This design was run with modified .lib files in place of the original ASAP7 PDK's. Gate delays, capacitances and power were changed (see the excerpt below), so these are not the results of the original ASAP7. The PDK's .lef, .gds and wire RC files are unchanged.

[config.mk]
export PLATFORM = asap7
export DESIGN_NAME = matrix_scan_driver
export DESIGN_NICKNAME = d
export VERILOG_FILES = /design/src/rtl/matrix_scan_driver.sv
export SDC_FILE = /design/constraint.sdc
export NUM_CORES = 1
export LEC_CHECK = 0
export BC_NLDM_LIB_FILES = /design/modified/asap7sc7p5t_AO_RVT_FF_nldm_211120.lib /design/modified/asap7sc7p5t_INVBUF_RVT_FF_nldm_220122.lib /design/modified/asap7sc7p5t_OA_RVT_FF_nldm_211120.lib /design/modified/asap7sc7p5t_SIMPLE_RVT_FF_nldm_211120.lib /design/modified/asap7sc7p5t_SEQ_RVT_FF_nldm_220123.lib
export BUFFER_PORTS_ARGS = -buffer_cell BUFx4_ASAP7_75t_R
export CAP_MARGIN = 20
export CORE_UTILIZATION = 45
export CORNER = BC
export CTS_CLUSTER_DIAMETER = 8
export DETAILED_ROUTE_END_ITERATION = 10
export PLACE_DENSITY = 0.66
export REMOVE_ABC_BUFFERS = 1
export SETUP_SLACK_MARGIN = 30.0
export SLEW_MARGIN = 20
export SYNTH_ARGS = -nofsm -noshare
export SYNTH_HDL_FRONTEND = slang
export SYNTH_SLANG_ARGS = --single-unit
[constraint.sdc]
# times in ps, capacitances in fF
create_clock -name clk -period 280 [get_ports clk]
set_input_delay 42 -clock clk [delete_from_list [all_inputs] [get_ports clk]]
set_output_delay 42 -clock clk [all_outputs]
set_load 2 [all_outputs]
[src/rtl/matrix_scan_driver.sv]
`default_nettype none
// ============================================================================
// Module   : matrix_scan_driver
// Brief    : Fetches a 16x16 glyph from a combinational ROM one pixel per
//            cycle and drives a row-multiplexed LED matrix with a row dwell.
// Revision : 1.0
// ============================================================================
module matrix_scan_driver #(
  parameter int DWELL   = 1000,
  parameter int DWELL_W = 10
) (
  input  logic        clk,
  input  logic        rst_n,
  input  logic        enable,
  input  logic [1:0]  select,
  input  logic        pixel,
  output logic [3:0]  row_addr,
  output logic [3:0]  col_addr,
  output logic [1:0]  glyph_sel,
  output logic [15:0] led_row,
  output logic [15:0] led_col,
  output logic        frame_done
);

  typedef enum logic [1:0] {
    IDLE  = 2'd0,
    FETCH = 2'd1,
    SHOW  = 2'd2
  } state_t;

  localparam logic [DWELL_W-1:0] c_dwell_last = DWELL_W'(DWELL - 1);

  state_t             r_state;
  logic [3:0]         r_row_addr;
  logic [3:0]         r_col_addr;
  logic [1:0]         r_glyph_sel;
  logic [15:0]        r_led_row;
  logic [15:0]        r_led_col;
  logic               r_frame_done;
  logic [15:0]        r_buf;
  logic [DWELL_W-1:0] r_dwell;

  logic [15:0]        w_row_full;
  logic [15:0]        w_row_onehot;

  // The last pixel of a row lands in bit 0 on the same edge the row is latched.
  assign w_row_full   = {r_buf[15:1], pixel};
  assign w_row_onehot = 16'b1 << r_row_addr;

  always_ff @(posedge clk or negedge rst_n) begin
    if (!rst_n) begin
      r_state      <= IDLE;
      r_row_addr   <= 4'd0;
      r_col_addr   <= 4'd0;
      r_glyph_sel  <= 2'd0;
      r_led_row    <= 16'd0;
      r_led_col    <= 16'd0;
      r_frame_done <= 1'b0;
      r_buf        <= 16'd0;
      r_dwell      <= '0;
    end else if (!enable) begin
      r_state      <= IDLE;
      r_row_addr   <= 4'd0;
      r_col_addr   <= 4'd0;
      r_led_row    <= 16'd0;
      r_led_col    <= 16'd0;
      r_frame_done <= 1'b0;
      r_dwell      <= '0;
    end else begin
      case (r_state)
        IDLE: begin
          r_glyph_sel  <= select;
          r_row_addr   <= 4'd0;
          r_col_addr   <= 4'd0;
          r_led_row    <= 16'd0;
          r_frame_done <= 1'b0;
          r_state      <= FETCH;
        end
        FETCH: begin
          r_frame_done               <= 1'b0;
          r_buf[4'd15 - r_col_addr]  <= pixel;
          r_col_addr                 <= r_col_addr + 4'd1;
          if (r_col_addr == 4'd15) begin
            r_led_col <= w_row_full;
            r_led_row <= w_row_onehot;
            r_dwell   <= '0;
            r_state   <= SHOW;
          end
        end
        SHOW: begin
          if (r_dwell == c_dwell_last) begin
            r_led_row <= 16'd0;
            r_dwell   <= '0;
            r_state   <= FETCH;
            if (r_row_addr == 4'd15) begin
              // Frame boundary: the only point where a new glyph is adopted.
              r_row_addr   <= 4'd0;
              r_frame_done <= 1'b1;
              r_glyph_sel  <= select;
            end else begin
              r_row_addr <= r_row_addr + 4'd1;
            end
          end else begin
            r_dwell <= r_dwell + 1'b1;
          end
        end
        default: r_state <= IDLE;
      endcase
    end
  end

  assign row_addr   = r_row_addr;
  assign col_addr   = r_col_addr;
  assign glyph_sel  = r_glyph_sel;
  assign led_row    = r_led_row;
  assign led_col    = r_led_col;
  assign frame_done = r_frame_done;

endmodule
`default_nettype wire

[asap7_excerpts/config.mk]
# Some lines of asap7/config.mk
# The design's config.mk overrides what is set with ?=.
export DONT_USE_CELLS          = *x1p*_ASAP7* *xp*_ASAP7*
export DONT_USE_CELLS          += SDF* ICG*
export PLACE_DENSITY ?= 0.60
export MIN_ROUTING_LAYER       ?= M2
export MIN_CLK_ROUTING_LAYER   ?= M4
export MAX_ROUTING_LAYER       ?= M7
[asap7_excerpts/tech.lef]
# Some lines of asap7/lef/asap7_tech_1x_201209.lef
LAYER M1
  TYPE ROUTING ;
  DIRECTION VERTICAL ;
  PITCH 0.036 ;
  WIDTH 0.018 ;
END M1
LAYER M2
  TYPE ROUTING ;
  DIRECTION HORIZONTAL ;
  WIDTH 0.018 ;
  PITCH 0.045 0.036 ;
END M2
LAYER M3
  TYPE ROUTING ;
  DIRECTION VERTICAL ;
  PITCH 0.036 ;
  WIDTH 0.018 ;
END M3
LAYER M4
  TYPE ROUTING ;
  DIRECTION HORIZONTAL ;
  PITCH 0.048 ;
  WIDTH 0.024 ;
END M4
LAYER M5
  TYPE ROUTING ;
  DIRECTION VERTICAL ;
  PITCH 0.048 ;
  WIDTH 0.024 ;
END M5
LAYER M6
  TYPE ROUTING ;
  DIRECTION HORIZONTAL ;
  PITCH 0.064 ;
  WIDTH 0.032 ;
END M6
LAYER M7
  TYPE ROUTING ;
  DIRECTION VERTICAL ;
  PITCH 0.064 ;
  WIDTH 0.032 ;
  TYPE ROUTING ;
  DIRECTION VERTICAL ;
END M7
# Some lines of asap7/lef/asap7sc7p5t_28_R_1x_220121a.lef
SITE asap7sc7p5t
  CLASS CORE ;
  SIZE 0.054 BY 0.270 ;
END asap7sc7p5t
[asap7_excerpts/setRC.tcl]
# Some lines of asap7/setRC.tcl
# kohm/um and fF/um, for estimates until the routed wires are extracted.
set_layer_rc -layer M2 -resistance 4.62311E-02 -capacitance 1.84542E-01
set_layer_rc -layer M3 -resistance 3.63251E-02 -capacitance 1.53955E-01
set_layer_rc -layer M4 -resistance 2.03083E-02 -capacitance 1.89434E-01
set_layer_rc -layer M5 -resistance 1.93005E-02 -capacitance 1.71593E-01
set_layer_rc -layer M6 -resistance 1.18619E-02 -capacitance 1.76146E-01
set_layer_rc -layer M7 -resistance 1.25311E-02 -capacitance 1.47030E-01
set_wire_rc -signal -resistance 3.23151E-02 -capacitance 1.73323E-01
set_wire_rc -clock -resistance 5.13971E-02 -capacitance 1.44549E-01
[asap7_excerpts/modified/cells.lib]
/* modified .lib (not the original values) */
/* An excerpt, not the whole library; the values are the modified ones that the flow read. It holds,
   for a selection of cell families, the type with the most total area after synthesis (run 1). It
   also covers part of the worst setup path after layout (run 1). Delay tables are given for some
   arcs of that path, cut to the rows and columns near its slews and loads. Where several tables fit
   an arc's edges, the slowest sets its delay; tables that set no delay on this path are left out.
   The other tables are samples, cut to their first index points. Units and nominal conditions, the
   same in each file, are given once. Other cells, attributes and tables are omitted. */
/* /design/modified/asap7sc7p5t_AO_RVT_FF_nldm_211120.lib (modified) */
library (asap7sc7p5t_AO_RVT_FF_nldm_211120) {
  delay_model : table_lookup;
  capacitive_load_unit (1,ff);
  leakage_power_unit : "1pW";
  time_unit : "1ps";
  voltage_unit : "1V";
  input_threshold_pct_fall : 50;
  input_threshold_pct_rise : 50;
  nom_voltage : 0.77;
  output_threshold_pct_fall : 50;
  output_threshold_pct_rise : 50;
  slew_lower_threshold_pct_fall : 10;
  slew_lower_threshold_pct_rise : 10;
  slew_upper_threshold_pct_fall : 90;
  slew_upper_threshold_pct_rise : 90;
  lu_table_template (delay_template_7x7_x1) {
    variable_1 : input_net_transition;
    variable_2 : total_output_net_capacitance;
  }
  cell (AO21x1_ASAP7_75t_R) {
    area : 0.08748;
    leakage_power () {
      value : 107.44;
    }
    pin (Y) {
      direction : output;
      function : "(A1 * A2) + (B)";
      timing () {
        related_pin : "A1";
        timing_sense : positive_unate;
        timing_type : combinational;
        cell_rise (delay_template_7x7_x1) {
          index_1 ("5, 10, 20");
          index_2 ("0.72, 1.44");
          values ( \
            "11.075, 13.118", \
            "11.8635, 13.91", \
            "13.1692, 15.253" \
          );
        }
      }
    }
    pin (A1) {
      direction : input;
      capacitance : 0.713009;
      rise_capacitance : 0.713009;
      fall_capacitance : 0.703337;
    }
    pin (A2) {
      direction : input;
      capacitance : 0.729299;
      rise_capacitance : 0.729299;
      fall_capacitance : 0.729101;
    }
    pin (B) {
      direction : input;
      capacitance : 0.729632;
      rise_capacitance : 0.720841;
      fall_capacitance : 0.729632;
    }
  }
}
/* /design/modified/asap7sc7p5t_INVBUF_RVT_FF_nldm_220122.lib (modified) */
library (asap7sc7p5t_INVBUF_RVT_FF_nldm_211120) {
  lu_table_template (delay_template_7x7_x1) {
    variable_1 : input_net_transition;
    variable_2 : total_output_net_capacitance;
  }
  cell (BUFx2_ASAP7_75t_R) {
    area : 0.0729;
    leakage_power () {
      value : 81.7599;
    }
    pin (Y) {
      direction : output;
      function : "A";
    }
    pin (A) {
      direction : input;
      capacitance : 0.588583;
      rise_capacitance : 0.588583;
      fall_capacitance : 0.58824;
    }
  }
  cell (BUFx3_ASAP7_75t_R) {
    area : 0.08748;
    pin (Y) {
      direction : output;
      function : "A";
      timing () {
        related_pin : "A";
        timing_sense : positive_unate;
        timing_type : combinational;
        cell_fall (delay_template_7x7_x1) {
          index_1 ("40, 80");
          index_2 ("2.88, 5.76, 11.52");
          values ( \
            "23.1935, 26.0286, 30.9357", \
            "29.7985, 32.795, 37.8172" \
          );
        }
      }
    }
    pin (A) {
      direction : input;
      capacitance : 0.707383;
      rise_capacitance : 0.707233;
      fall_capacitance : 0.707383;
    }
  }
  cell (INVx1_ASAP7_75t_R) {
    area : 0.04374;
    leakage_power () {
      value : 23.4837;
    }
    pin (Y) {
      direction : output;
      function : "!A";
    }
    pin (A) {
      direction : input;
      capacitance : 0.758925;
      rise_capacitance : 0.758883;
      fall_capacitance : 0.758925;
    }
  }
  cell (INVx4_ASAP7_75t_R) {
    area : 0.08748;
    pin (Y) {
      direction : output;
      function : "!A";
      timing () {
        related_pin : "A";
        timing_sense : negative_unate;
        timing_type : combinational;
        cell_rise (delay_template_7x7_x1) {
          index_1 ("20, 40, 80");
          index_2 ("5.76, 11.52");
          values ( \
            "9.8825, 13.8986", \
            "13.0857, 18.4925", \
            "17.6262, 24.8018" \
          );
        }
      }
    }
    pin (A) {
      direction : input;
      capacitance : 2.87856;
      rise_capacitance : 2.87856;
      fall_capacitance : 2.87447;
    }
  }
}
/* /design/modified/asap7sc7p5t_OA_RVT_FF_nldm_211120.lib (modified) */
library (asap7sc7p5t_OA_RVT_FF_nldm_211120) {
  lu_table_template (delay_template_7x7_x1) {
    variable_1 : input_net_transition;
    variable_2 : total_output_net_capacitance;
  }
  power_lut_template (power_template_7x7_x1) {
    variable_1 : input_transition_time;
    variable_2 : total_output_net_capacitance;
  }
  cell (OAI22x1_ASAP7_75t_R) {
    area : 0.1458;
    leakage_power () {
      value : 84.0546;
    }
    pin (Y) {
      direction : output;
      function : "(!A1 * !A2) + (!B1 * !B2)";
      timing () {
        related_pin : "A2";
        timing_sense : negative_unate;
        timing_type : combinational;
        when : "(!A1 * B1 * !B2)";
        cell_rise (delay_template_7x7_x1) {
          index_1 ("20, 40");
          index_2 ("0.72, 1.44");
          values ( \
            "7.65914, 9.40898", \
            "9.83457, 12.1043" \
          );
        }
      }
      internal_power () {
        related_pin : "B2";
        when : "(!A1 * A2 * !B1)";
        rise_power (power_template_7x7_x1) {
          index_1 ("5, 10, 20");
          index_2 ("0.72, 1.44, 2.88");
          values ( \
            "0.614992, 0.616625, 0.620543", \
            "0.604454, 0.604958, 0.611841", \
            "0.602552, 0.603774, 0.601038" \
          );
        }
      }
    }
    pin (A1) {
      direction : input;
      capacitance : 1.14973;
      rise_capacitance : 1.13404;
      fall_capacitance : 1.14973;
    }
    pin (A2) {
      direction : input;
      capacitance : 1.28178;
      rise_capacitance : 1.28178;
      fall_capacitance : 1.28086;
    }
    pin (B1) {
      direction : input;
      capacitance : 1.06021;
      rise_capacitance : 1.05889;
      fall_capacitance : 1.06021;
    }
    pin (B2) {
      direction : input;
      capacitance : 1.19929;
      rise_capacitance : 1.19929;
      fall_capacitance : 1.1835;
    }
  }
}
/* /design/modified/asap7sc7p5t_SIMPLE_RVT_FF_nldm_211120.lib (modified) */
library (asap7sc7p5t_SIMPLE_RVT_FF_nldm_250407) {
  lu_table_template (delay_template_7x7) {
    variable_1 : input_net_transition;
    variable_2 : total_output_net_capacitance;
  }
  power_lut_template (power_template_7x7) {
    variable_1 : input_transition_time;
    variable_2 : total_output_net_capacitance;
  }
  cell (AND3x1_ASAP7_75t_R) {
    area : 0.08748;
    cell_leakage_power : 61.2582;
    leakage_power () {
      value : 61.2582;
    }
    pin (Y) {
      direction : output;
      function : "(A * B * C)";
      internal_power () {
        related_pin : "C";
        rise_power (power_template_7x7) {
          index_1 ("5, 10");
          index_2 ("0.72, 1.44");
          values ( \
            "0.535945, 0.550499", \
            "0.520142, 0.534539" \
          );
        }
      }
    }
    pin (A) {
      direction : input;
      capacitance : 0.666388;
      rise_capacitance : 0.66547;
      fall_capacitance : 0.666388;
    }
    pin (B) {
      direction : input;
      capacitance : 0.624696;
      rise_capacitance : 0.624696;
      fall_capacitance : 0.613302;
    }
    pin (C) {
      direction : input;
      capacitance : 0.658325;
      rise_capacitance : 0.658325;
      fall_capacitance : 0.646148;
    }
  }
  cell (AND5x1_ASAP7_75t_R) {
    area : 0.11664;
    pin (Y) {
      direction : output;
      function : "(A * B * C * D * E)";
      timing () {
        related_pin : "A";
        timing_sense : positive_unate;
        timing_type : combinational;
        cell_rise (delay_template_7x7) {
          index_1 ("20, 40");
          index_2 ("5.76, 11.52");
          values ( \
            "32.6184, 44.89", \
            "35.9063, 48.2173" \
          );
        }
      }
    }
    pin (A) {
      direction : input;
      capacitance : 0.577097;
      rise_capacitance : 0.575192;
      fall_capacitance : 0.577097;
    }
    pin (B) {
      direction : input;
      capacitance : 0.53146;
      rise_capacitance : 0.53146;
      fall_capacitance : 0.521126;
    }
    pin (C) {
      direction : input;
      capacitance : 0.530019;
      rise_capacitance : 0.530019;
      fall_capacitance : 0.518764;
    }
    pin (D) {
      direction : input;
      capacitance : 0.52969;
      rise_capacitance : 0.52969;
      fall_capacitance : 0.517818;
    }
    pin (E) {
      direction : input;
      capacitance : 0.571613;
      rise_capacitance : 0.571613;
      fall_capacitance : 0.558855;
    }
  }
  cell (NAND2x1_ASAP7_75t_R) {
    area : 0.08748;
    cell_leakage_power : 61.3392;
    leakage_power () {
      value : 61.3392;
    }
    pin (Y) {
      direction : output;
      function : "(!A) + (!B)";
      timing () {
        related_pin : "B";
        timing_sense : negative_unate;
        timing_type : combinational;
        cell_fall (delay_template_7x7) {
          index_1 ("20, 40");
          index_2 ("11.52, 23.04");
          values ( \
            "34.455, 59.7206", \
            "41.1979, 66.4872" \
          );
        }
      }
    }
    pin (A) {
      direction : input;
      capacitance : 1.10056;
      rise_capacitance : 1.10056;
      fall_capacitance : 1.06622;
    }
    pin (B) {
      direction : input;
      capacitance : 1.10216;
      rise_capacitance : 1.10052;
      fall_capacitance : 1.10216;
    }
  }
  cell (NOR2x1_ASAP7_75t_R) {
    area : 0.08748;
    cell_leakage_power : 65.1395;
    leakage_power () {
      value : 65.1395;
    }
    pin (Y) {
      direction : output;
      function : "(!A * !B)";
      timing () {
        related_pin : "A";
        timing_sense : negative_unate;
        timing_type : combinational;
        cell_rise (delay_template_7x7) {
          index_1 ("5, 10, 20");
          index_2 ("0.72, 1.44, 2.88");
          values ( \
            "5.62883, 7.19599, 10.2612", \
            "6.63989, 8.25707, 11.3376", \
            "7.94246, 9.87059, 13.2935" \
          );
        }
      }
    }
    pin (A) {
      direction : input;
      capacitance : 1.29643;
      rise_capacitance : 1.25277;
      fall_capacitance : 1.29643;
    }
    pin (B) {
      direction : input;
      capacitance : 1.31399;
      rise_capacitance : 1.31399;
      fall_capacitance : 1.31165;
    }
  }
  cell (OR2x2_ASAP7_75t_R) {
    area : 0.08748;
    cell_leakage_power : 83.3032;
    leakage_power () {
      value : 83.3032;
    }
    pin (Y) {
      direction : output;
      function : "(A) + (B)";
      timing () {
        related_pin : "A";
        timing_sense : positive_unate;
        timing_type : combinational;
        cell_rise (delay_template_7x7) {
          index_1 ("5, 10");
          index_2 ("1.44, 2.88, 5.76");
          values ( \
            "11.427, 13.3112, 16.6329", \
            "12.6755, 14.5549, 17.8827" \
          );
        }
      }
    }
    pin (A) {
      direction : input;
      capacitance : 0.574119;
      rise_capacitance : 0.561511;
      fall_capacitance : 0.574119;
    }
    pin (B) {
      direction : input;
      capacitance : 0.572042;
      rise_capacitance : 0.572042;
      fall_capacitance : 0.571471;
    }
  }
  cell (TIEHIx1_ASAP7_75t_R) {
    area : 0.04374;
    cell_leakage_power : 0.821604;
    leakage_power () {
      value : 0.821604;
    }
    pin (H) {
      direction : output;
      function : "1";
    }
  }
}
/* /design/modified/asap7sc7p5t_SEQ_RVT_FF_nldm_220123.lib (modified) */
library (asap7sc7p5t_SEQ_RVT_FF_nldm_220123) {
  lu_table_template (delay_template_7x7) {
    variable_1 : input_net_transition;
    variable_2 : total_output_net_capacitance;
  }
  power_lut_template (passive_power_template_7x1) {
    variable_1 : input_transition_time;
  }
  cell (DFFASRHQNx1_ASAP7_75t_R) {
    area : 0.37908;
    leakage_power () {
      value : 211.645;
    }
    pin (QN) {
      direction : output;
      function : "IQN";
      timing () {
        related_pin : "CLK";
        timing_sense : non_unate;
        timing_type : rising_edge;
        cell_fall (delay_template_7x7) {
          index_1 ("20, 40");
          index_2 ("5.76, 11.52, 23.04");
          values ( \
            "64.3738, 80.8383, 110.204", \
            "68.7679, 85.2424, 114.644" \
          );
        }
      }
    }
    pin (CLK) {
      direction : input;
      capacitance : 0.62894;
      rise_capacitance : 0.62894;
      fall_capacitance : 0.628698;
      internal_power () {
        when : "(!D * !RESETN * !SETN * !QN)";
        rise_power (passive_power_template_7x1) {
          index_1 ("5, 10");
          values ( \
            "0.404745, 0.398889" \
          );
        }
      }
    }
    pin (D) {
      direction : input;
      capacitance : 0.779286;
      rise_capacitance : 0.779286;
      fall_capacitance : 0.775639;
    }
    pin (RESETN) {
      direction : input;
      capacitance : 1.00364;
      rise_capacitance : 1.00364;
      fall_capacitance : 1.00038;
    }
    pin (SETN) {
      direction : input;
      capacitance : 1.45558;
      rise_capacitance : 1.45264;
      fall_capacitance : 1.45558;
    }
    ff (IQN,IQNN) {
      clear : "!SETN";
      clocked_on : "CLK";
      next_state : "!D";
      preset : "!RESETN";
    }
  }
}
(results with the modified .lib)
* Use of the excerpt's cells after synthesis (run 1)
** Instances and area
- DFFASRHQNx1 :: count 70, area 26.536 um2
- OAI22x1 :: count 21, area 3.062 um2
- AND3x1 :: count 27, area 2.362 um2
- INVx1 :: count 50, area 2.187 um2
- AO21x1 :: count 22, area 1.925 um2
- OR2x2 :: count 15, area 1.312 um2
- NAND2x1 :: count 11, area 0.962 um2
- NOR2x1 :: count 8, area 0.700 um2
- BUFx2 :: count 7, area 0.510 um2
- AND5x1 :: count 4, area 0.467 um2
- BUFx3 :: count 4, area 0.350 um2
- INVx4 :: count 1, area 0.087 um2
- TIEHIx1 :: count 1, area 0.044 um2
- types not in the excerpt (17) :: count 93, area 10.293 um2
- all cells :: count 334, area 50.797 um2

* Cell delays on the worst setup path of the routed design (run 1)
With extracted wires. A load is pins plus wire; the timer also models wire resistance, so a delay can differ from the table's value at that load.
** Launch
- Path kind :: register to register
- Clock arrival at the launching flip-flop :: 47.8 ps
** Arcs
- DFFASRHQNx1 :: timing arc CLK->QN, edges rise->fall, input wire delay 0.0 ps, input transition 30.2 ps, load capacitance 9.80 fF, cell delay 77.8 ps
- INVx4 :: timing arc A->Y, edges fall->rise, input wire delay 0.7 ps, input transition 66.7 ps, load capacitance 6.89 fF, cell delay 17.2 ps
- AND5x1 :: timing arc A->Y, edges rise->rise, input wire delay 0.8 ps, input transition 22.3 ps, load capacitance 4.31 fF, cell delay 29.8 ps
- NAND2x1 :: timing arc B->Y, edges rise->fall, input wire delay 0.2 ps, input transition 25.7 ps, load capacitance 13.04 fF, cell delay 38.4 ps
- BUFx3 :: timing arc A->Y, edges fall->fall, input wire delay 0.7 ps, input transition 73.6 ps, load capacitance 11.18 fF, cell delay 35.7 ps
- OAI22x1 :: timing arc A2->Y, edges fall->rise, input wire delay 1.7 ps, input transition 25.1 ps, load capacitance 0.95 fF, cell delay 8.8 ps
** At the end point
- Arrival time :: 259.6 ps
- Data required time :: 314.9 ps
- Setup slack :: 55.3 ps

(results with the modified .lib)
==> results.cfg, run 1 <==
[cts]
postCtsSetupBuffers = 0
tritoncts = built
clockBufferDepth = 2
root_buffer = BUFx2
hold_buffers = 0
worstSkewPairLatency_ps = 49
h-tree-depth = 3
numClockSinks = 70
cts_resized = 0
cts.reportedPaths.clkPinSlew_ps = 32
cts_buffers = 9

[worst_hold_path]
hold_path_class = in2reg

[power_and_ir_drop]
p_per_area_nw_per_um2 = 11600
power_w = 0.000715
p_leak_nw = 29.9
ir_drop_mv = 4.57

[placement]
numPlacedInstances = 515
gp_congestion = 0.545
port-buffer-count = 48
hpwl_um = 669

[critical_path]
crit_fanout = 9
cp-start-kind = flop
crit_type = reg2reg
slowest_stage = DFFASRHQNx1
crit_required_ps = 315
cp-end-kind = flop
crit_path_cell_trace = INVx4 > AND5x1 > NAND2x1 > BUFx3 > OAI22x1
crit_family = flip-flops
path_buf_inv = 2
max_stage_delay_ps = 78
worstPathArrival_ps = 260

[flow_run]
cap_violations = 0

[status]
status = completed

[layout]
n_fill_cell = 583
area_growth_pct = 20.9
drive_gt1_share_pct = 26.5
antenna_cells = 0
final-instance-count-excl-fill = 531
final_nets = 454

[global_routing]
globalRouteOverflowTotal = 0
grt_max_degree = 71
grt_pass1_wl_mm = 1.53
first_global_vias = 3182
track_usage_pct = 7.35

[timing]
whs_ps = 3.97
setup_viol = 0
period_needed_ps = 225
rsz0062_at_grt = no
tightest_slew_ps = 154
fmax_mhz = 4450
fin_tns_setup_ps = 0
slew_violations = 0
clock_skew_ps = 4.62
slew_headroom_pct = 51.9
fin_crit_sh_pct = 80.2
finalHoldViolations = 0

[detailed_routing]
viasPerCell = 6.53
dr_wl_m4_um = 69
drt_first_iter_violations = 77
num_vias = 3468
drtPass1Iterations = 2
wl_m2_um = 352
wl_um = 917
ant_nets = 0
drc = 0
wire_per_inst_um = 1.73
wl_m3_um = 461

[logic_synthesis]
synth_cell_type_count = 30
avgSynthCellArea_um2 = 0.152
ys_seq_area_share_pct = 52.2
synth-seq-cells = 70
syn_area_um2 = 50.8
synthCells = 334
synth-main-ff-cell = DFFASRHQNx1
synth-async-reset-ratio_pct = 100
yosys_warnings = 1

[floorplan]
start_util_pct = 45.6
die_h_um = 12.6
boundaryPins = 49
core-area_um2 = 111
die-area_um2 = 159
fp.dieW_um = 12.6
fp-row-count = 39
==> report_power, final <==
part	leakage [nW]	internal (W)	switching [W]
logic	20.4	0.0000353	0.0000547
registers	8.27	0.000306	0.0000160
clock network	1.27	0.000134	0.000168
total	29.9	0.000475	0.000239
==> routing by layer <==
metal | up-vias | GRT usage (%) | part of all wire, %
M7 | - | 0 | 0
M6 | 0 | 0 | 0
M5 | 0 | 2.65 | 3.6
M4 | 45 | 2.02 | 7.5
M3 | 182 | 14.5 | 50
M2 | 1934 | 17.0 | 38
M1 | 1307 | - | -
==> worst paths after layout <==
| kind | from | end | slack, ps | cells after the start |
|---|---|---|---|---|
| max in group asynchronous | rst_n | r_state[0]$_DFFE_PN0P_ | 226 | 1 |
| min in group asynchronous | rst_n | led_col[5]$_DFFE_PN0P_ | 14 | 1 |
| min | select[1] | glyph_sel[1]$_DFFE_PN0P_ | 4 | 2 |
| max | r_state[0]$_DFFE_PN0P_ | led_col[3]$_DFFE_PN0P_ | 55 | 5 |
| min reg2reg | r_buf[11]$_DFFE_PN0P_ | led_col[11]$_DFFE_PN0P_ | 39 | 1 |
| max reg2reg | r_state[0]$_DFFE_PN0P_ | led_col[3]$_DFFE_PN0P_ | 55 | 5 |
==> cell type report <==
cell class	count	area (um2)	area share (%)
clock buffer	12	1.44	2.35
clock inverter	4	0.321	0.522
inverter	51	2.27	3.70
multi-input combinational	196	20.4	33.3
sequential	70	26.5	43.2
tap	78	2.27	3.70
tie	70	3.06	4.98
timing repair buffer	50	5.07	8.26
==> stage by stage <==
step                      cell area [um2]  util (%)  worst slack [ps]
after global placement               59.7      53.5              65.3
after detailed placement             59.7      53.5              63.2
after floorplan                      52.3         -              74.8
after global routing                 61.4      55.1              48.0
after CTS                            61.4      55.1              56.4
final                                61.4      55.1              55.3
==> cell families (layout without fill, tap and decap cells) <==
family | count (synthesis) | after routing | share of synthesized area [%]
simple gates | 107 | 107 | 19.3
flops | 70 | 70 | 52.2
buf+inv | 67 | 117 | 7.43
compound gates | 89 | 89 | 21.0
other cells | 1 | 70 | 0.0861
==> flip-flops by register name, indices dropped and copies added (netlist names), 2 cells and up <==
register,count
r_state,2
glyph_sel,2
row_addr,4
col_addr,4
r_dwell,10
led_col,16
led_row,16
r_buf,15
==> worst register-to-register path: cells and delay by family (launching register included) <==
family                 cells  stage delay (ps)
flip-flops                 1               78
AND/OR/NAND/NOR            2               69
buffers and inverters      2               54
AO/OA/AOI/OAI              1               10
==> synthesized netlist by cell type (2+ instances only) <==
| cell type | instances | share of area (%) |
|---|---|---|
| DFFASRHQNx1 | 70 | 52 |
| INVx1 | 50 | 4.3 |
| AND3x1 | 27 | 4.6 |
| AO21x1 | 22 | 3.8 |
| OAI22x1 | 21 | 6.0 |
| AND2x2 | 18 | 3.1 |
| OR2x2 | 15 | 2.6 |
| AOI21x1 | 13 | 3.0 |
| NAND2x1 | 11 | 1.9 |
| OR3x1 | 10 | 1.7 |
| AO22x2 | 8 | 2.3 |
| NOR2x1 | 8 | 1.4 |
| OAI21x1 | 8 | 1.8 |
| BUFx2 | 7 | 1.0 |
| OA21x2 | 7 | 1.4 |
| AND4x1 | 5 | 1.0 |
| AO32x1 | 5 | 1.1 |
| AND5x1 | 4 | 0.92 |
| BUFx3 | 4 | 0.69 |
| OR4x1 | 4 | 0.80 |
| BUFx4f | 3 | 0.69 |
| OR5x1 | 3 | 0.69 |
| AO221x1 | 2 | 0.57 |
| BUFx6f | 2 | 0.57 |
| OA211x2 | 2 | 0.46 |
==> cells in the final DEF (no fill, tap or decap), types with 9 or more instances in the layout <==
cell type,instances
AND2x2,18
AND3x1,27
AO21x1,22
AOI21x1,13
BUFx2,9
BUFx4,48
DFFASRHQNx1,70
INVx1,50
NAND2x1,11
OAI22x1,21
OR2x2,15
OR3x1,10
TIEHIx1,70
Note: power is estimated with default switching activity, not from simulation.
==> inputs of run 2 (changes only) <==
Settings changed: ABC_AREA set to 1.
Clock period 280 ps to 220 ps, I/O delays scaled along.
(results with the modified .lib)
==> run 2 against run 1 <==
  * First-iteration DRC count increased by 58%
  * Synthesized cell count increased by 9.3%
  * Via count increased by 8.9%
  * Sequential power increased by 25%
  * Largest cell class unchanged
  * Largest power group unchanged
  * Fmax increased by 23%
  * Worst hold slack improved by 4.1 ps
  * Area after synthesis increased by 8.1%
  * Die area increased by 6.8%
  * Design area increased by 9.0%
  * Sequential share of layout area decreased by 3.6 points
==> results.cfg, run 2 <==
[status]
status = completed

[timing]
setup_viol = 0
slew_headroom_pct = 47.7
tightest_slew_ps = 168
fmax_mhz = 5470
whs_ps = 8.08
fin_tns_setup_ps = 0
rsz0062_at_grt = no
fin_crit_sh_pct = 83.2
period_needed_ps = 183
clock_skew_ps = 3.40
finalHoldViolations = 0
slew_violations = 0

[logic_synthesis]
yosys-top-cells-count = DFFASRHQNx1 (70), OAI21x1 (67), INVx1 (58), OAI22x1 (24), NAND2x1 (20)
yosys_warnings = 1
syn_area_um2 = 54.9
synth-compound-area-share_pct = 25.1
synth-seq-cells = 70
synth_fa_ha_area_share_pct = 0
synth-xor-area-share_pct = 2.63
ys_seq_area_share_pct = 48.3
synth-async-reset-ratio_pct = 100
synth-main-ff-cell = DFFASRHQNx1
avgSynthCellArea_um2 = 0.150
synth_comb_area_leader = compound AO/OA/AOI/OAI gates
synth_area_leader_cell = DFFASRHQNx1
synth_top_area_share_pct = 48.3
synthCells = 365
ys_top_cells_by_area = DFFASRHQNx1 (48%), OAI21x1 (14%), OAI22x1 (6.4%)
synth_cell_type_count = 30
synth-simple-area-share_pct = 14.4
synth_most_common_cell = DFFASRHQNx1

[worst_hold_path]
hold_end = glyph_sel[1]$_DFFE_PN0P_
hp-start = select[1]
hold_path_class = in2reg
hold_depth = 4

[critical_path]
cp-start-kind = flop
path_buf_inv = 1
r2r_start = col_addr[1]$_DFFE_PN0P_
reg2reg_slack_ps = 37
max_stage_delay_ps = 54
worstPathArrival_ps = 217
crit_type = reg2reg
crit_required_ps = 254
startpoint = col_addr[1]$_DFFE_PN0P_
slowest_stage = DFFASRHQNx1
r2r_end = led_row[8]$_DFFE_PN0P_
crit_family = simple AND/OR/NAND/NOR gates
crit_path_cell_trace = BUFx3 > OR4x1 > NAND2x2 > OAI21x1 > OR2x2 > OAI21x1
rr_worst_depth = 6
cp-end-kind = flop
cp_common_cell = OAI21x1
crit_fanout = 16

[global_routing]
first_global_vias = 3468
grt_max_degree = 71
grt_pass1_wl_mm = 1.64
track_usage_pct = 7.46
globalRouteOverflowTotal = 0

[floorplan]
die_h_um = 13.0
fp.dieW_um = 13.0
core-area_um2 = 119
boundaryPins = 49
start_util_pct = 46.2
die-area_um2 = 170
fp-row-count = 40

[cts]
root_buffer = BUFx4
cts_buffers = 9
clockBufferDepth = 2
tritoncts = built
numClockSinks = 70
h-tree-depth = 3
cts.reportedPaths.clkPinSlew_ps = 19
worstSkewPairLatency_ps = 48

[detailed_routing]
drtPass1Iterations = 4
wl_m2_um = 383
ant_nets = 0
viasPerCell = 6.54
num_vias = 3778
drt_first_iter_violations = 122
wire_per_inst_um = 1.72
wl_m3_um = 487
dr_wl_m4_um = 83
drc = 0
wl_um = 993

[placement]
gp_congestion = 0.563
port-buffer-count = 48
hpwl_um = 691

[flow_run]
cap_violations = 0

[layout]
n_fill_cell = 642
final_nets = 499
area_growth_pct = 22.0
drive_gt1_share_pct = 24.1
mostFrequentLayoutCells = DFFASRHQNx1 (70), TIEHIx1 (70), OAI21x1 (67)
antenna_cells = 0

[power_and_ir_drop]
ir_drop_mv = 6.47
p_per_area_nw_per_um2 = 14100
p_leak_nw = 31.5
[run 2: changes by cell type after synthesis, moves of 6 or more]
| cell | previous run | this run |
|---|---|---|
| OR2x2 | 15 | 3 |
| BUFx2 | 7 | 16 |
| XOR2x2 | 0 | 7 |
| OAI21x1 | 8 | 67 |
| AOI21x1 | 13 | 3 |
| AO22x2 | 8 | 0 |
| OR3x1 | 10 | 0 |
| AND2x2 | 18 | 6 |
| NAND2x1 | 11 | 20 |
| AND3x1 | 27 | 15 |
| INVx1 | 50 | 58 |
| OR5x1 | 3 | 16 |
| OA21x2 | 7 | 1 |
[run 2: worst max path at each step]
stage	to	depth (start not counted)	slack, ps
2_1_floorplan	led_row[0]$_DFFE_PN0P_	6	13
3_3_place_gp	r_state[0]$_DFFE_PN0P_	6	32
3_5_place_dp	r_state[0]$_DFFE_PN0P_	6	29
4_1_cts	col_addr[1]	2	31
5_1_grt	row_addr[0]	2	31
6_report	led_row[8]$_DFFE_PN0P_	6	37
[run 2: metrics by stage]
stage / std cells / instance area (um2) / utilization (%) / worst slack [ps] / power [W]
floorplan: 408 / 55.5 / - / 12.6 / 0.000513
global placement: 545 / 63.6 / 53.4 / 31.7 / 0.000548
detailed placement: 545 / 63.6 / 53.4 / 29.3 / 0.000549
CTS: 571 / 66.3 / 55.7 / 31.2 / 0.000951
global route: 578 / 67.0 / 56.3 / 30.9 / 0.000971
finish: 578 / 67.0 / 56.3 / 37.0 / 0.000946
[run 2: cells by family after synthesis]
kind of cell              Yosys count
AOI/OAI and AO/OA                 117
buffers and inverters              87
and+or+nand+nor                    81
DFF                                70
xor gates and xnor gates            9
other                               1
[run 2: timing repair]
action,CTS,global route
gates resized for setup,2,2
setup endpoints to repair,23,7
hold buffers,2,0
hold endpoints to repair,2,0
setup buffers,8,7
[run 2: metal layers]
layer	global-route usage [%]	part of all wire [%]	up-vias
M7	0	0	-
M6	0	0	0
M5	2.88	3.8	0
M4	2.19	8.4	44
M3	14.4	49	187
M2	17.4	39	2132
M1	-	-	1415
[run 2: cell type report]
class                      instances  area [um2]  area share [%]
multi-input combinational        207        23.2            34.6
tie                               70        3.06            4.57
tap                               80        2.33            3.48
timing repair buffer              74        7.20            10.8
clock buffer                      14        1.74            2.59
clock inverter                     2       0.160           0.239
inverter                          61        2.77            4.14
sequential                        70        26.5            39.6
[run 2: report_power, final]
part           leakage [nW]  switching [W]  internal (W)
Combinational          21.8      0.0000941     0.0000450
Clock                  1.42       0.000200      0.000203
Sequential             8.26      0.0000130      0.000391
[run 2: worst min-delay path, cell delays in order]
cell and delay [ps]:
BUFx2 10, BUFx4 17, INVx1 6, OAI21x1 4
==> inputs of run 3 (changes only) <==
Settings changed: ABC_AREA 1 to 0, PLACE_DENSITY 0.66 to 0.69.
Clock period 220 ps to 160 ps, I/O delays scaled along.
(results with the modified .lib)
==> run 3 against run 2 <==
  * Design area is 18% higher
  * Combinational power rose by 76%
  * Clock power is 33% higher
  * Cell count rose by 18%
  * Clock-buffer cell count is the same
  * Core utilization increased by 14 points
  * The run now ends with negative setup slack unresolved
  * Wire length increased by 14%
  * Clock skew increased by 1.1 ps
  * Sequential share of layout area fell by 5.9 points
  * Sequential cell count unchanged
==> results.cfg, run 3 (synthesis gave the netlist of run 1 again) <==
[detailed_routing]
drtPass1Iterations = 4
viasPerCell = 6.12
wire_per_inst_um = 1.66
drc = 0
ant_nets = 0
drt_first_iter_violations = 125
wl_mm = 1.13
num_vias = 4167

[critical_path]
crit_path_cell_trace = OR5x1 > OR5x2 > AO221x2 > NAND2x1 > OA21x2
path_buf_inv = 0
cp-start-kind = flop
worstPathArrival_ps = 215
crit_required_ps = 196
cp-end-kind = flop
crit_fanout = 6
max_stage_delay_ps = 49
crit_type = reg2reg
slowest_stage = DFFASRHQNx1
r2r_end = glyph_sel[0]$_DFFE_PN0P_
reg2reg_slack_ps = -18
r2r_start = r_dwell[6]$_DFFE_PN0P_
rr_worst_depth = 5
crit_family = simple AND/OR/NAND/NOR gates

[floorplan]
fp.dieW_um = 12.6
boundaryPins = 49
fp-row-count = 39
core-area_um2 = 111
die-area_um2 = 159
die_h_um = 12.6
start_util_pct = 45.6

[global_routing]
first_global_vias = 3848
globalRouteOverflowTotal = 0
grt_pass1_wl_mm = 1.83
grt_max_degree = 28
track_usage_pct = 8.73

[status]
status = complete, but fails checks
violations = negative setup slack

[cts]
h-tree-depth = 3
clockBufferDepth = 2
cts.reportedPaths.clkPinSlew_ps = 31
tritoncts = built
root_buffer = BUFx2
cts_buffers = 9
numClockSinks = 70
worstSkewPairLatency_ps = 49

[power_and_ir_drop]
ir_drop_mv = 11.3
power_w = 0.00134
p_per_area_nw_per_um2 = 17000
p_leak_nw = 52.5

[layout]
final_common_cell = BUFx3
n_fill_cell = 520
antenna_cells = 0
drive_gt1_share_pct = 48.9
multiInputGateArea_um2 = 22.2
final_nets = 604
final_cell_area_um2 = 78.8
area_growth_pct = 55.1
mostFrequentLayoutCells = BUFx3 (114), DFFASRHQNx1 (70), TIEHIx1 (70)
seq_area_um2 = 26.5

[timing]
slew_headroom_pct = 67.5
fin_crit_sh_pct = 112
fin_tns_setup_ps = -536
period_needed_ps = 178
finalHoldViolations = 0
tightest_slew_ps = 104
slew_violations = 0
setup_viol = 64
rsz0062_at_grt = yes
clock_skew_ps = 4.53
fmax_mhz = 5600
fin_ws_ps = -18.4

[placement]
placed_cell_area_um2 = 65.0
gp_congestion = 0.548
port-buffer-count = 48
hpwl_um = 777

[flow_run]
cap_violations = 0

[worst_hold_path]
hold_path_class = in2async
-- run 3: cell count changes in the layout (fill, tap and decap cells not counted), sizes merged, moves of 6 or more --
cell and change:
AND2 +12, AND3 +11, AO22 +8, AOI21 +10, BUF +126, INV -10, NAND2 -9, OA21 +6
OAI21 -59, OR2 +12, OR3 +11, OR5 -13, XOR2 -7
-- run 3: per-layer routing --
layer / routed length, um / global-route usage [%] / vias to the layer above
M1: - / - / 1607
M2: 405 / 19.3 / 2295
M3: 603 / 18.6 / 223
M4: 89 / 1.75 / 42
M5: 33 / 3.01 / 0
M6: 0 / 0 / 0
M7: 0 / 0 / -
-- run 3: worst max-delay path by stage --
| stage | start | end | depth (start not counted) |
|---|---|---|---|
| floorplan | r_state[0]$_DFFE_PN0P_ | r_state[1]$_DFFE_PN0P_ | 4 |
| global placement | r_dwell[6]$_DFFE_PN0P_ | led_row[1]$_DFFE_PN0P_ | 4 |
| detailed placement | r_dwell[5]$_DFFE_PN0P_ | led_row[11]$_DFFE_PN0P_ | 4 |
| CTS | r_dwell[6]$_DFFE_PN0P_ | glyph_sel[1]$_DFFE_PN0P_ | 5 |
| global route | r_dwell[6]$_DFFE_PN0P_ | glyph_sel[0]$_DFFE_PN0P_ | 5 |
| finish | r_dwell[6]$_DFFE_PN0P_ | glyph_sel[0]$_DFFE_PN0P_ | 5 |
-- run 3: layout make-up --
| type | count | area share [%] |
|---|---|---|
| clock buffer | 14 | 2.09 |
| clock inverter | 2 | 0.185 |
| inverter | 51 | 3.05 |
| multi-input combinational | 196 | 28.2 |
| sequential | 70 | 33.7 |
| tap | 78 | 2.89 |
| tie | 70 | 3.89 |
| timing repair buffer | 200 | 26.0 |
-- run 3: stage by stage --
step / instances / setup slack (ps) / util, % / hold WS [ps]
finish: 681 / -18.4 / 70.7 / 9.92
global route: 681 / -20.7 / 70.7 / 6.48
CTS: 658 / -16.6 / 68.7 / 0.708
detailed placement: 571 / -26.0 / 58.3 / 36.3
global placement: 571 / -23.4 / 58.3 / 36.4
floorplan: 387 / -45.2 / - / 6.08
-- run 3: power by group --
group	switching, W	internal, W
Combinational	0.000125	0.000120
Clock	0.000279	0.000254
Sequential	0.0000225	0.000535
Total	0.000427	0.000910
-- run 3: worst min-delay path, cell delays in order --
cell,delay (ps)
BUFx2,10
BUFx2,11
BUFx4,20
BUFx6f,20
-- run 3: timing repair --
action | in CTS | in global routing
pin swaps | 41 | 19
setup buffers | 62 | 22
setup endpoints to repair | 113 | 113
gates resized for setup | 117 | 2
hold buffers | 9 | 1
hold endpoints to repair | 33 | 1
